--- config.mk ---
export PLATFORM = ihp-sg13g2
export DESIGN_NAME = aes128_key_expansion
export DESIGN_NICKNAME = d
export VERILOG_FILES = /design/src/rtl/aes128_key_expansion.sv
export SDC_FILE = /design/constraint.sdc
export NUM_CORES = 1
export LEC_CHECK = 0
export ABC_AREA = 1
export CAP_MARGIN = 10
export CORE_MARGIN = 20
export CORE_UTILIZATION = 62
export CTS_BUF_LIST = sg13g2_buf_16
export CTS_CLUSTER_SIZE = 6
export DETAILED_ROUTE_END_ITERATION = 16
export DONT_BUFFER_PORTS = 1
export HOLD_SLACK_MARGIN = 0.02
export MAX_ROUTING_LAYER = Metal4
export PLACE_DENSITY = 0.78
export SYNTH_ARGS = -nofsm -noshare
export SYNTH_HDL_FRONTEND = slang
export SYNTH_SLANG_ARGS = --single-unit
--- constraint.sdc ---
create_clock -name i_clk -period 2.43 [get_ports i_clk]
set_input_delay 0.729 -clock i_clk [delete_from_list [all_inputs] [get_ports i_clk]]
set_output_delay 0.729 -clock i_clk [all_outputs]
set_load 0.02 [all_outputs]
--- src/rtl/aes128_key_expansion.sv ---
// AES-128 key schedule: emits round keys 0..10 over a valid/ready handshake.
// Define AES_KEYEXP_SUBWORD_PIPE_EN to register the SubWord output (two-cycle compute).

module aes128_sbox (
    input  logic [7:0] i_byte,
    output logic [7:0] o_byte
);
    localparam logic [255:0][7:0] SBOX = {
        8'h63, 8'h7c, 8'h77, 8'h7b, 8'hf2, 8'h6b, 8'h6f, 8'hc5,
        8'h30, 8'h01, 8'h67, 8'h2b, 8'hfe, 8'hd7, 8'hab, 8'h76,
        8'hca, 8'h82, 8'hc9, 8'h7d, 8'hfa, 8'h59, 8'h47, 8'hf0,
        8'had, 8'hd4, 8'ha2, 8'haf, 8'h9c, 8'ha4, 8'h72, 8'hc0,
        8'hb7, 8'hfd, 8'h93, 8'h26, 8'h36, 8'h3f, 8'hf7, 8'hcc,
        8'h34, 8'ha5, 8'he5, 8'hf1, 8'h71, 8'hd8, 8'h31, 8'h15,
        8'h04, 8'hc7, 8'h23, 8'hc3, 8'h18, 8'h96, 8'h05, 8'h9a,
        8'h07, 8'h12, 8'h80, 8'he2, 8'heb, 8'h27, 8'hb2, 8'h75,
        8'h09, 8'h83, 8'h2c, 8'h1a, 8'h1b, 8'h6e, 8'h5a, 8'ha0,
        8'h52, 8'h3b, 8'hd6, 8'hb3, 8'h29, 8'he3, 8'h2f, 8'h84,
        8'h53, 8'hd1, 8'h00, 8'hed, 8'h20, 8'hfc, 8'hb1, 8'h5b,
        8'h6a, 8'hcb, 8'hbe, 8'h39, 8'h4a, 8'h4c, 8'h58, 8'hcf,
        8'hd0, 8'hef, 8'haa, 8'hfb, 8'h43, 8'h4d, 8'h33, 8'h85,
        8'h45, 8'hf9, 8'h02, 8'h7f, 8'h50, 8'h3c, 8'h9f, 8'ha8,
        8'h51, 8'ha3, 8'h40, 8'h8f, 8'h92, 8'h9d, 8'h38, 8'hf5,
        8'hbc, 8'hb6, 8'hda, 8'h21, 8'h10, 8'hff, 8'hf3, 8'hd2,
        8'hcd, 8'h0c, 8'h13, 8'hec, 8'h5f, 8'h97, 8'h44, 8'h17,
        8'hc4, 8'ha7, 8'h7e, 8'h3d, 8'h64, 8'h5d, 8'h19, 8'h73,
        8'h60, 8'h81, 8'h4f, 8'hdc, 8'h22, 8'h2a, 8'h90, 8'h88,
        8'h46, 8'hee, 8'hb8, 8'h14, 8'hde, 8'h5e, 8'h0b, 8'hdb,
        8'he0, 8'h32, 8'h3a, 8'h0a, 8'h49, 8'h06, 8'h24, 8'h5c,
        8'hc2, 8'hd3, 8'hac, 8'h62, 8'h91, 8'h95, 8'he4, 8'h79,
        8'he7, 8'hc8, 8'h37, 8'h6d, 8'h8d, 8'hd5, 8'h4e, 8'ha9,
        8'h6c, 8'h56, 8'hf4, 8'hea, 8'h65, 8'h7a, 8'hae, 8'h08,
        8'hba, 8'h78, 8'h25, 8'h2e, 8'h1c, 8'ha6, 8'hb4, 8'hc6,
        8'he8, 8'hdd, 8'h74, 8'h1f, 8'h4b, 8'hbd, 8'h8b, 8'h8a,
        8'h70, 8'h3e, 8'hb5, 8'h66, 8'h48, 8'h03, 8'hf6, 8'h0e,
        8'h61, 8'h35, 8'h57, 8'hb9, 8'h86, 8'hc1, 8'h1d, 8'h9e,
        8'he1, 8'hf8, 8'h98, 8'h11, 8'h69, 8'hd9, 8'h8e, 8'h94,
        8'h9b, 8'h1e, 8'h87, 8'he9, 8'hce, 8'h55, 8'h28, 8'hdf,
        8'h8c, 8'ha1, 8'h89, 8'h0d, 8'hbf, 8'he6, 8'h42, 8'h68,
        8'h41, 8'h99, 8'h2d, 8'h0f, 8'hb0, 8'h54, 8'hbb, 8'h16
    };

    // First listed entry lands at the top packed index.
    assign o_byte = SBOX[8'hff - i_byte];
endmodule

module aes128_sub_word (
    input  logic [31:0] i_word,
    output logic [31:0] o_word
);
    for (genvar b = 0; b < 4; b++) begin : g_sbox
        aes128_sbox u_sbox (
            .i_byte(i_word[8*b +: 8]),
            .o_byte(o_word[8*b +: 8])
        );
    end
endmodule

module aes128_key_expansion #(
    parameter int NUM_ROUNDS = 10
) (
    input  logic         i_clk,
    input  logic         i_rst,
    input  logic         i_start,
    input  logic [127:0] i_key,
    output logic [127:0] o_roundKey,
    output logic         o_roundKeyValid,
    input  logic         i_roundKeyReady,
    output logic [3:0]   o_roundIndex,
    output logic         o_busy,
    output logic         o_done
);
    localparam logic [2:0] ST_IDLE     = 3'd0;
    localparam logic [2:0] ST_PRESENT  = 3'd1;
    localparam logic [2:0] ST_COMPUTE  = 3'd2;
    localparam logic [2:0] ST_DONE     = 3'd3;
`ifdef AES_KEYEXP_SUBWORD_PIPE_EN
    localparam logic [2:0] ST_COMPUTE2 = 3'd4;
`endif
    localparam logic [3:0] LAST_ROUND  = 4'(NUM_ROUNDS);

    logic [2:0]   state_q, state_d;
    logic [127:0] key_q, key_d;
    logic [3:0]   round_q, round_d;
    logic [7:0]   rcon_q, rcon_d;
    logic [31:0]  rot_w, sub_w, t_w;
    logic [31:0]  w0n, w1n, w2n, w3n;
    logic [7:0]   rcon_next;

    assign rot_w = {key_q[23:0], key_q[31:24]};

    aes128_sub_word u_sub_word (
        .i_word(rot_w),
        .o_word(sub_w)
    );

`ifdef AES_KEYEXP_SUBWORD_PIPE_EN
    logic [31:0] sub_q, sub_d;
    assign t_w = sub_q ^ {rcon_q, 24'h0};
`else
    assign t_w = sub_w ^ {rcon_q, 24'h0};
`endif

    assign w0n = key_q[127:96] ^ t_w;
    assign w1n = key_q[95:64]  ^ w0n;
    assign w2n = key_q[63:32]  ^ w1n;
    assign w3n = key_q[31:0]   ^ w2n;

    assign rcon_next = {rcon_q[6:0], 1'b0} ^ (rcon_q[7] ? 8'h1b : 8'h00);

    always_comb begin
        state_d = state_q;
        key_d   = key_q;
        round_d = round_q;
        rcon_d  = rcon_q;
`ifdef AES_KEYEXP_SUBWORD_PIPE_EN
        sub_d   = sub_q;
`endif
        unique case (state_q)
            ST_IDLE: begin
                if (i_start) begin
                    key_d   = i_key;
                    round_d = 4'd0;
                    rcon_d  = 8'h01;
                    state_d = ST_PRESENT;
                end
            end
            ST_PRESENT: begin
                if (i_roundKeyReady) begin
                    state_d = (round_q == LAST_ROUND) ? ST_DONE : ST_COMPUTE;
                end
            end
`ifdef AES_KEYEXP_SUBWORD_PIPE_EN
            ST_COMPUTE: begin
                sub_d   = sub_w;
                state_d = ST_COMPUTE2;
            end
            ST_COMPUTE2: begin
                key_d   = {w0n, w1n, w2n, w3n};
                round_d = round_q + 4'd1;
                rcon_d  = rcon_next;
                state_d = ST_PRESENT;
            end
`else
            ST_COMPUTE: begin
                key_d   = {w0n, w1n, w2n, w3n};
                round_d = round_q + 4'd1;
                rcon_d  = rcon_next;
                state_d = ST_PRESENT;
            end
`endif
            ST_DONE: begin
                state_d = ST_IDLE;
            end
            default: begin
                state_d = ST_IDLE;
            end
        endcase
    end

    always_ff @(posedge i_clk) begin
        if (i_rst) begin
            state_q <= ST_IDLE;
            key_q   <= '0;
            round_q <= '0;
            rcon_q  <= 8'h01;
`ifdef AES_KEYEXP_SUBWORD_PIPE_EN
            sub_q   <= '0;
`endif
        end else begin
            state_q <= state_d;
            key_q   <= key_d;
            round_q <= round_d;
            rcon_q  <= rcon_d;
`ifdef AES_KEYEXP_SUBWORD_PIPE_EN
            sub_q   <= sub_d;
`endif
        end
    end

    assign o_roundKey      = key_q;
    assign o_roundIndex    = round_q;
    assign o_roundKeyValid = (state_q == ST_PRESENT);
    assign o_done          = (state_q == ST_DONE);
    assign o_busy          = (state_q != ST_IDLE) && (state_q != ST_DONE);
endmodule
==> out/metrics.yaml, run 1 <==
run_status:
  status: "finished with violations"
  violations: "fanout limit"
worst_setup_path:
  arrival_ps: 2540
  r2r_end: "o_roundKey[34]"
  rr_worst_depth: 18
  r2r_slack_ps: 70
  slowest_delay_ps: 250
  crit_family: "simple AND/OR/NAND/NOR gates"
  crit_path_max_fanout: 8
  end_kind: "flop"
  cp_cell_sequence: "buf_8, inv_8, nand2_1, nand2_2, nand2_1, nand3_1, nand2_1, nand2_1, nand2_1, nand2_1, nand3_1, nand3_1, nand3_1, nand3_1, buf_4, nand2_2, o21ai_1, a21oi_1"
  crit_end: "o_roundKey[34]"
  worst-path-buf-inv: 3
  crit_top_cell: "nand2_1"
  cp-start-kind: "flop"
  crit_slowest_cell: "dfrbpq_1"
  critPathLaunch: "o_roundKey[24]"
  crit_cells: 18
  r2r-start: "o_roundKey[24]"
  crit_type: "flop to flop"
  critPathRequiredTime_ps: 2610
route:
  drt_iter0_markers: 4050
  vias: 28700
  final_antenna_net_count: 0
  detail_route.wl_per_cell_um: 33.3
  finalWirelength_um: 133000
  drc: 0
  detail_route.vias_per_cell: 7.19
  dr.pass1.iters: 11
floorplanning:
  core_area_um2: 61000
  dieArea_um2: 83300
  ios: 267
  initial_core_util_pct: 62.8
  taps: 0
  die_x_um: 289
  die_y_um: 289
  rows: 65
worst_hold_path:
  hp-start: "rcon_q[1]"
  hold_path.class: "flop to flop"
  hold_path_depth: 2
cells_and_area:
  areaGrowthSynthToFinish_pct: 8.96
  final_cell_mix: "nand2_1, a21oi_1, nand3_1"
  diodes: 0
  final_net_count: 4109
  final_common_cell: "nand2_1"
  drive_gt1_share_pct: 14.0
  instances_no_fill: 3989
  stdcell_area_um2: 41700
sta:
  finalMaxSlewViolations: 0
  finalClockSkew_ps: 7.50
  finalHoldViolCount: 0
  period_share_pct: 97.2
  drv_fanout: 1
  relSlewSlack_pct: 84.7
  tightest_slew_ps: 384
  timing.final.ws_setup_ps: 69.2
  tns_ps: 0
  fin_crit_ps: 2360
  holdWs_ps: 343
  setup_viol: 0
  max_freq_ghz: 0.424
yosys:
  netlist_area_um2: 38300
  ys_types: 35
  synth_area_leaders: "nand2_1, dfrbpq_1, a21oi_1"
  yosys_warnings: 1
  avgSynthCellArea_um2: 10.7
  ys_seq_area_share_pct: 18.2
  syn_inst: 3586
  synth_top_cell_by_area: "nand2_1"
  synth_top_area_share_pct: 18.3
  synth-seq-cells: 142
  synth_ff_type: "dfrbpq_1"
grt:
  grt_overflow: 0
  grt_max_degree: 139
  antenna_found_initial: 0
  grt_pass1_vias: 26000
  grt_pass1_wl_um: 195000
  grtUsageTotal_pct: 27.8
placement:
  place_congestion: 0.867
  place_ws_ps: 61.2
  dpl_cell_area_um2: 39100
  hpwl_um: 107000
  io_buffers: 0
  placedCellCount: 3906
clock_tree:
  cts_max_level: 5
  cts.sinks: 142
  cts.path.max_buffers: 3
  cts_tree: "built"
  insertion_delay_ps: 300
  path_clk_slew_ps: 30
  root_buffer: "buf_16"
  numCtsBuffers: 49
power:
  ir_worst_vdd_mv: 12.7
  powerDensity_nw_per_um2: 279
  total_leakage_power_nw: 1400
run:
  cap_violations: 0
-- cell families (layout without fill, tap and decap cells) --
family	Yosys count	after routing	share of synthesized area (%)
AO/OA/AOI/OAI	858	858	21.6
flip-flops	142	142	18.2
other	1	142	0.0189
AND/OR/NAND/NOR	2102	2102	46.4
buffers and inverters	466	728	13.2
XOR/XNOR	17	17	0.644
-- metal layers --
metal,vias up,wire length (µm),track usage (%)
Metal4,0,21800,2.47
Metal3,3187,59600,32.3
Metal2,12900,51600,47.5
Metal5,-,0,-
Metal1,12600,-,-
-- where the power goes --
| group | total (W) | switching (W) | internal, W |
|---|---|---|---|
| sequential | 0.00363 | 0.000251 | 0.00338 |
| clock | 0.00410 | 0.00116 | 0.00294 |
| combinational | 0.00393 | 0.00271 | 0.00122 |
-- worst register-to-register path: stages (launching register included) --
cell and delay, ps:
dfrbpq_1 250, buf_8 140, inv_8 40, nand2_1 240, nand2_2 190, nand2_1 150
nand3_1 70, nand2_1 70, nand2_1 50, nand2_1 60, nand2_1 40, nand3_1 140
nand3_1 120, nand3_1 160, nand3_1 70, buf_4 110, nand2_2 70, o21ai_1 160
a21oi_1 100
-- layout make-up --
type,instances,area (µm²)
clock buffers,49,2220
multi-input cells,2977,26400
clock inverters,14,76.2
repair buffers,481,3840
fillers,3349,19200
flip-flops and latches,142,6970
tie cells,142,1030
inverters,184,1240
-- cell usage after synthesis, types with 4 or more instances --
cell,count
nor2_2,68
and2_1,7
dfrbpq_1,142
nand2b_1,54
a21o_1,105
nor2_1,231
buf_8,50
xor2_1,8
a21oi_2,14
nand2_1,965
xnor2_1,9
nand2b_2,42
nor3_1,34
nor2b_1,14
buf_16,12
inv_4,14
buf_4,51
a21oi_1,469
o21ai_1,248
nand4_1,5
inv_2,25
nand3_1,435
buf_2,67
nand2_2,221
inv_1,136
buf_1,102
inv_8,9
a22oi_1,20
nand3b_1,16
and3_1,4
-- metrics by stage --
step / utilization [%] / power [W]
floorplan: - / 0.00635
global placement: 64.1 / 0.00728
finish: 68.5 / 0.0117
detailed placement: 64.1 / 0.00731
CTS: 67.9 / 0.0114
global route: 68.5 / 0.0120
-- registers in the layout, indices dropped and copies added (netlist names) --
name,cells
state_q,2
rcon_q,8
o_roundIndex,4
o_roundKey,128
-- timing repair --
item / in CTS / in global routing
setup buffers: 0 / 20
resized for setup: 0 / 55
hold buffers: 0 / 0
hold endpoints to repair: 0 / 0
endpoints found under the setup margin: 0 / 42
-- how the worst min path moves through the flow --
stage / slack [ps] / end
finish: 340 / rcon_q[2]
detailed placement: 340 / rcon_q[1]
global placement: 330 / o_roundKey[15]
CTS: 340 / rcon_q[1]
global route: 360 / rcon_q[2]
floorplan: 310 / rcon_q[1]
(Power assumes the default switching activity.)
==> inputs of run 2 (changes only) <==
- REMOVE_ABC_BUFFERS: not set -> 1
- clock period: 2.43 -> 2.7 ns (I/O delays scaled with it)
==> run 2 against run 1 <==
The flow still finishes with violations (fanout limit). Highest routed layer unchanged. Critical endpoint is now o_roundKey[7]. Via count fell by 3.9%. Worst setup slack improved by 100 ps. Design area shrank 3.3%. Fmax decreased by 6.7%. Sequential power fell by 9.9%. Power shrank 12%. Final cell count down 3.5%. Core utilization down 2.3 points. Non-clock buffer count down 139. Combinational power down 16%.
==> out/metrics.yaml, run 2 (synthesis results as in run 1) <==
floorplanning:
  rows: 65
  ios: 267
  core_area_um2: 61000
  dieArea_um2: 83300
  taps: 0
  die_x_um: 289
  initial_core_util_pct: 62.8
  die_y_um: 289
route:
  detail_route.vias_per_cell: 7.16
  detail_route.wl_per_cell_um: 32.3
  wl_metal3_um: 55600
  drc: 0
  dr_wl_metal4_um: 17900
  drt_iter0_markers: 3574
  vias: 27600
  final_antenna_net_count: 0
  finalWirelength_um: 124000
  drt-metal2-wl_um: 50700
  dr.pass1.iters: 6
worst_hold_path:
  hold_path.class: "flop to flop"
  hold_end: "rcon_q[1]"
  hp-start: "rcon_q[1]"
  hold_path_depth: 2
worst_setup_path:
  r2r_end: "o_roundKey[7]"
  r2r-start: "o_roundKey[24]"
  r2r_slack_ps: 170
  critPathRequiredTime_ps: 2870
  arrival_ps: 2700
  cp-start-kind: "flop"
  rr_worst_depth: 18
  end_kind: "flop"
  crit_path_max_fanout: 8
  crit_type: "flop to flop"
grt:
  grtUsageTotal_pct: 26.0
  grt_max_degree: 139
  antenna_found_initial: 0
  grt_overflow: 0
  grt_util_metal3_pct: 29.9
  grt_pass1_wl_um: 184000
  metal4_usage_pct: 2.56
  use_metal2_pct: 44.3
  grt_most_used_layer: "Metal2"
  grt_pass1_vias: 25500
power:
  powerDensity_nw_per_um2: 254
  combPwrFrac_pct: 32.2
  ir_worst_vdd_mv: 7.92
  swShare_pct: 34.7
  seq_power_share_pct: 31.9
  p_sw_w: 0.00356
  internal-power_w: 0.00669
  power_w: 0.0103
  clkPwrFrac_pct: 35.9
  total_leakage_power_nw: 1460
sta:
  relSlewSlack_pct: 79.2
  finalClockSkew_ps: 17.8
  rsz0062_at_grt: "false"
  drv_fanout: 1
  finalHoldViolCount: 0
  fin_crit_ps: 2530
  max_freq_ghz: 0.395
  tightest_slew_ps: 522
  period_share_pct: 93.7
  tns_ps: 0
  setup_viol: 0
  finalMaxSlewViolations: 0
cells_and_area:
  drive_gt1_share_pct: 12.4
  areaGrowthSynthToFinish_pct: 5.37
  diodes: 0
  largest_reg_flops: 128
  final_common_cell: "nand2_1"
  fin_util_pct: 66.2
  stdcell_area_um2: 40400
  instances_no_fill: 3850
  final_net_count: 3970
  final_cell_mix: "nand2_1, a21oi_1, nand3_1"
placement:
  place_congestion: 0.875
  io_buffers: 0
  hpwl_um: 99200
  dpl_cell_area_um2: 38000
  placedCellCount: 3786
clock_tree:
  insertion_delay_ps: 310
  root_buffer: "buf_16"
  cts.sinks: 142
  cts_tree: "built"
  path_clk_slew_ps: 20
  cts_max_level: 5
  numCtsBuffers: 49
  cts.path.max_buffers: 3
  cts_hold_buffers: 0
run_status:
  status: "finished with violations"
  violations: "fanout limit"
run:
  cap_violations: 0
[run 2: changes by cell type in the layout (fill, tap and decap cells not counted), moves of 8 or more]
cell | before | now
nand2_2 | 230 | 222
buf_8 | 8 | 0
buf_4 | 15 | 2
dfrbpq_2 | 10 | 1
buf_2 | 62 | 25
nand2_1 | 956 | 964
buf_1 | 396 | 315
dfrbpq_1 | 132 | 141
[run 2: routing by layer]
metal	vias up	share of wire, %
Metal4	0	14
Metal1	12300	-
Metal3	2772	45
Metal2	12500	41
Metal5	-	0
[run 2: power by group through the flow]
stage | clock [W] | combinational (W) | sequential [W]
6_report | 0.00368 | 0.00331 | 0.00327
5_1_grt | 0.00379 | 0.00354 | 0.00329
4_1_cts | 0.00368 | 0.00314 | 0.00327
3_5_place_dp | 0 | 0.00311 | 0.00329
3_3_place_gp | 0 | 0.00309 | 0.00328
2_1_floorplan | 0 | 0.00214 | 0.00332
[run 2: worst max path at each step]
| stage | depth (start not counted) | slack, ps | start | to |
|---|---|---|---|---|
| floorplan | 6 | -4560 | state_q[1] | o_roundIndex[3] |
| global placement | 21 | 310 | o_roundKey[25] | o_roundKey[1] |
| detailed placement | 19 | 270 | o_roundKey[25] | o_roundKey[5] |
| CTS | 17 | 200 | o_roundKey[25] | o_roundKey[5] |
| global route | 18 | 5 | o_roundKey[24] | o_roundKey[5] |
| finish | 18 | 170 | o_roundKey[24] | o_roundKey[7] |
[run 2: worst max-delay path, stage by stage, from the launching register on]
cell and delay [ps]:
dfrbpq_1 350, nor2_2 210, nor2_1 450, a21oi_1 260, nand2_1 80, nand2_1 80, a22oi_1 160, a21oi_1 120
nand2_2 50, nand2_1 70, nand2_2 50, nand2_2 70, nand2_2 40, nand2_2 70, nand2b_2 30, nand3_1 120
nand3_1 70, nand2_1 50, nor2_1 60
[run 2: timing repair]
item	4_1_cts	5_1_grt
gates resized for setup	0	2
setup endpoints to repair	0	1
setup buffers	0	1
[run 2: through the flow]
| stage | setup WS, ps | hold slack (ps) |
|---|---|---|
| final | 170 | 347 |
| after global routing | 4.59 | 350 |
| after CTS | 203 | 347 |
| after detailed placement | 269 | 337 |
| after global placement | 311 | 331 |
| after floorplan | -4560 | 307 |
[run 2: cell type report]
class | instances | area, µm²
fill | 3473 | 20600
inverter | 184 | 1240
clock inverter | 14 | 76.2
tie | 142 | 1030
multi-input combinational | 2977 | 26300
timing repair buffer | 342 | 2540
sequential | 142 | 6960
clock buffer | 49 | 2220
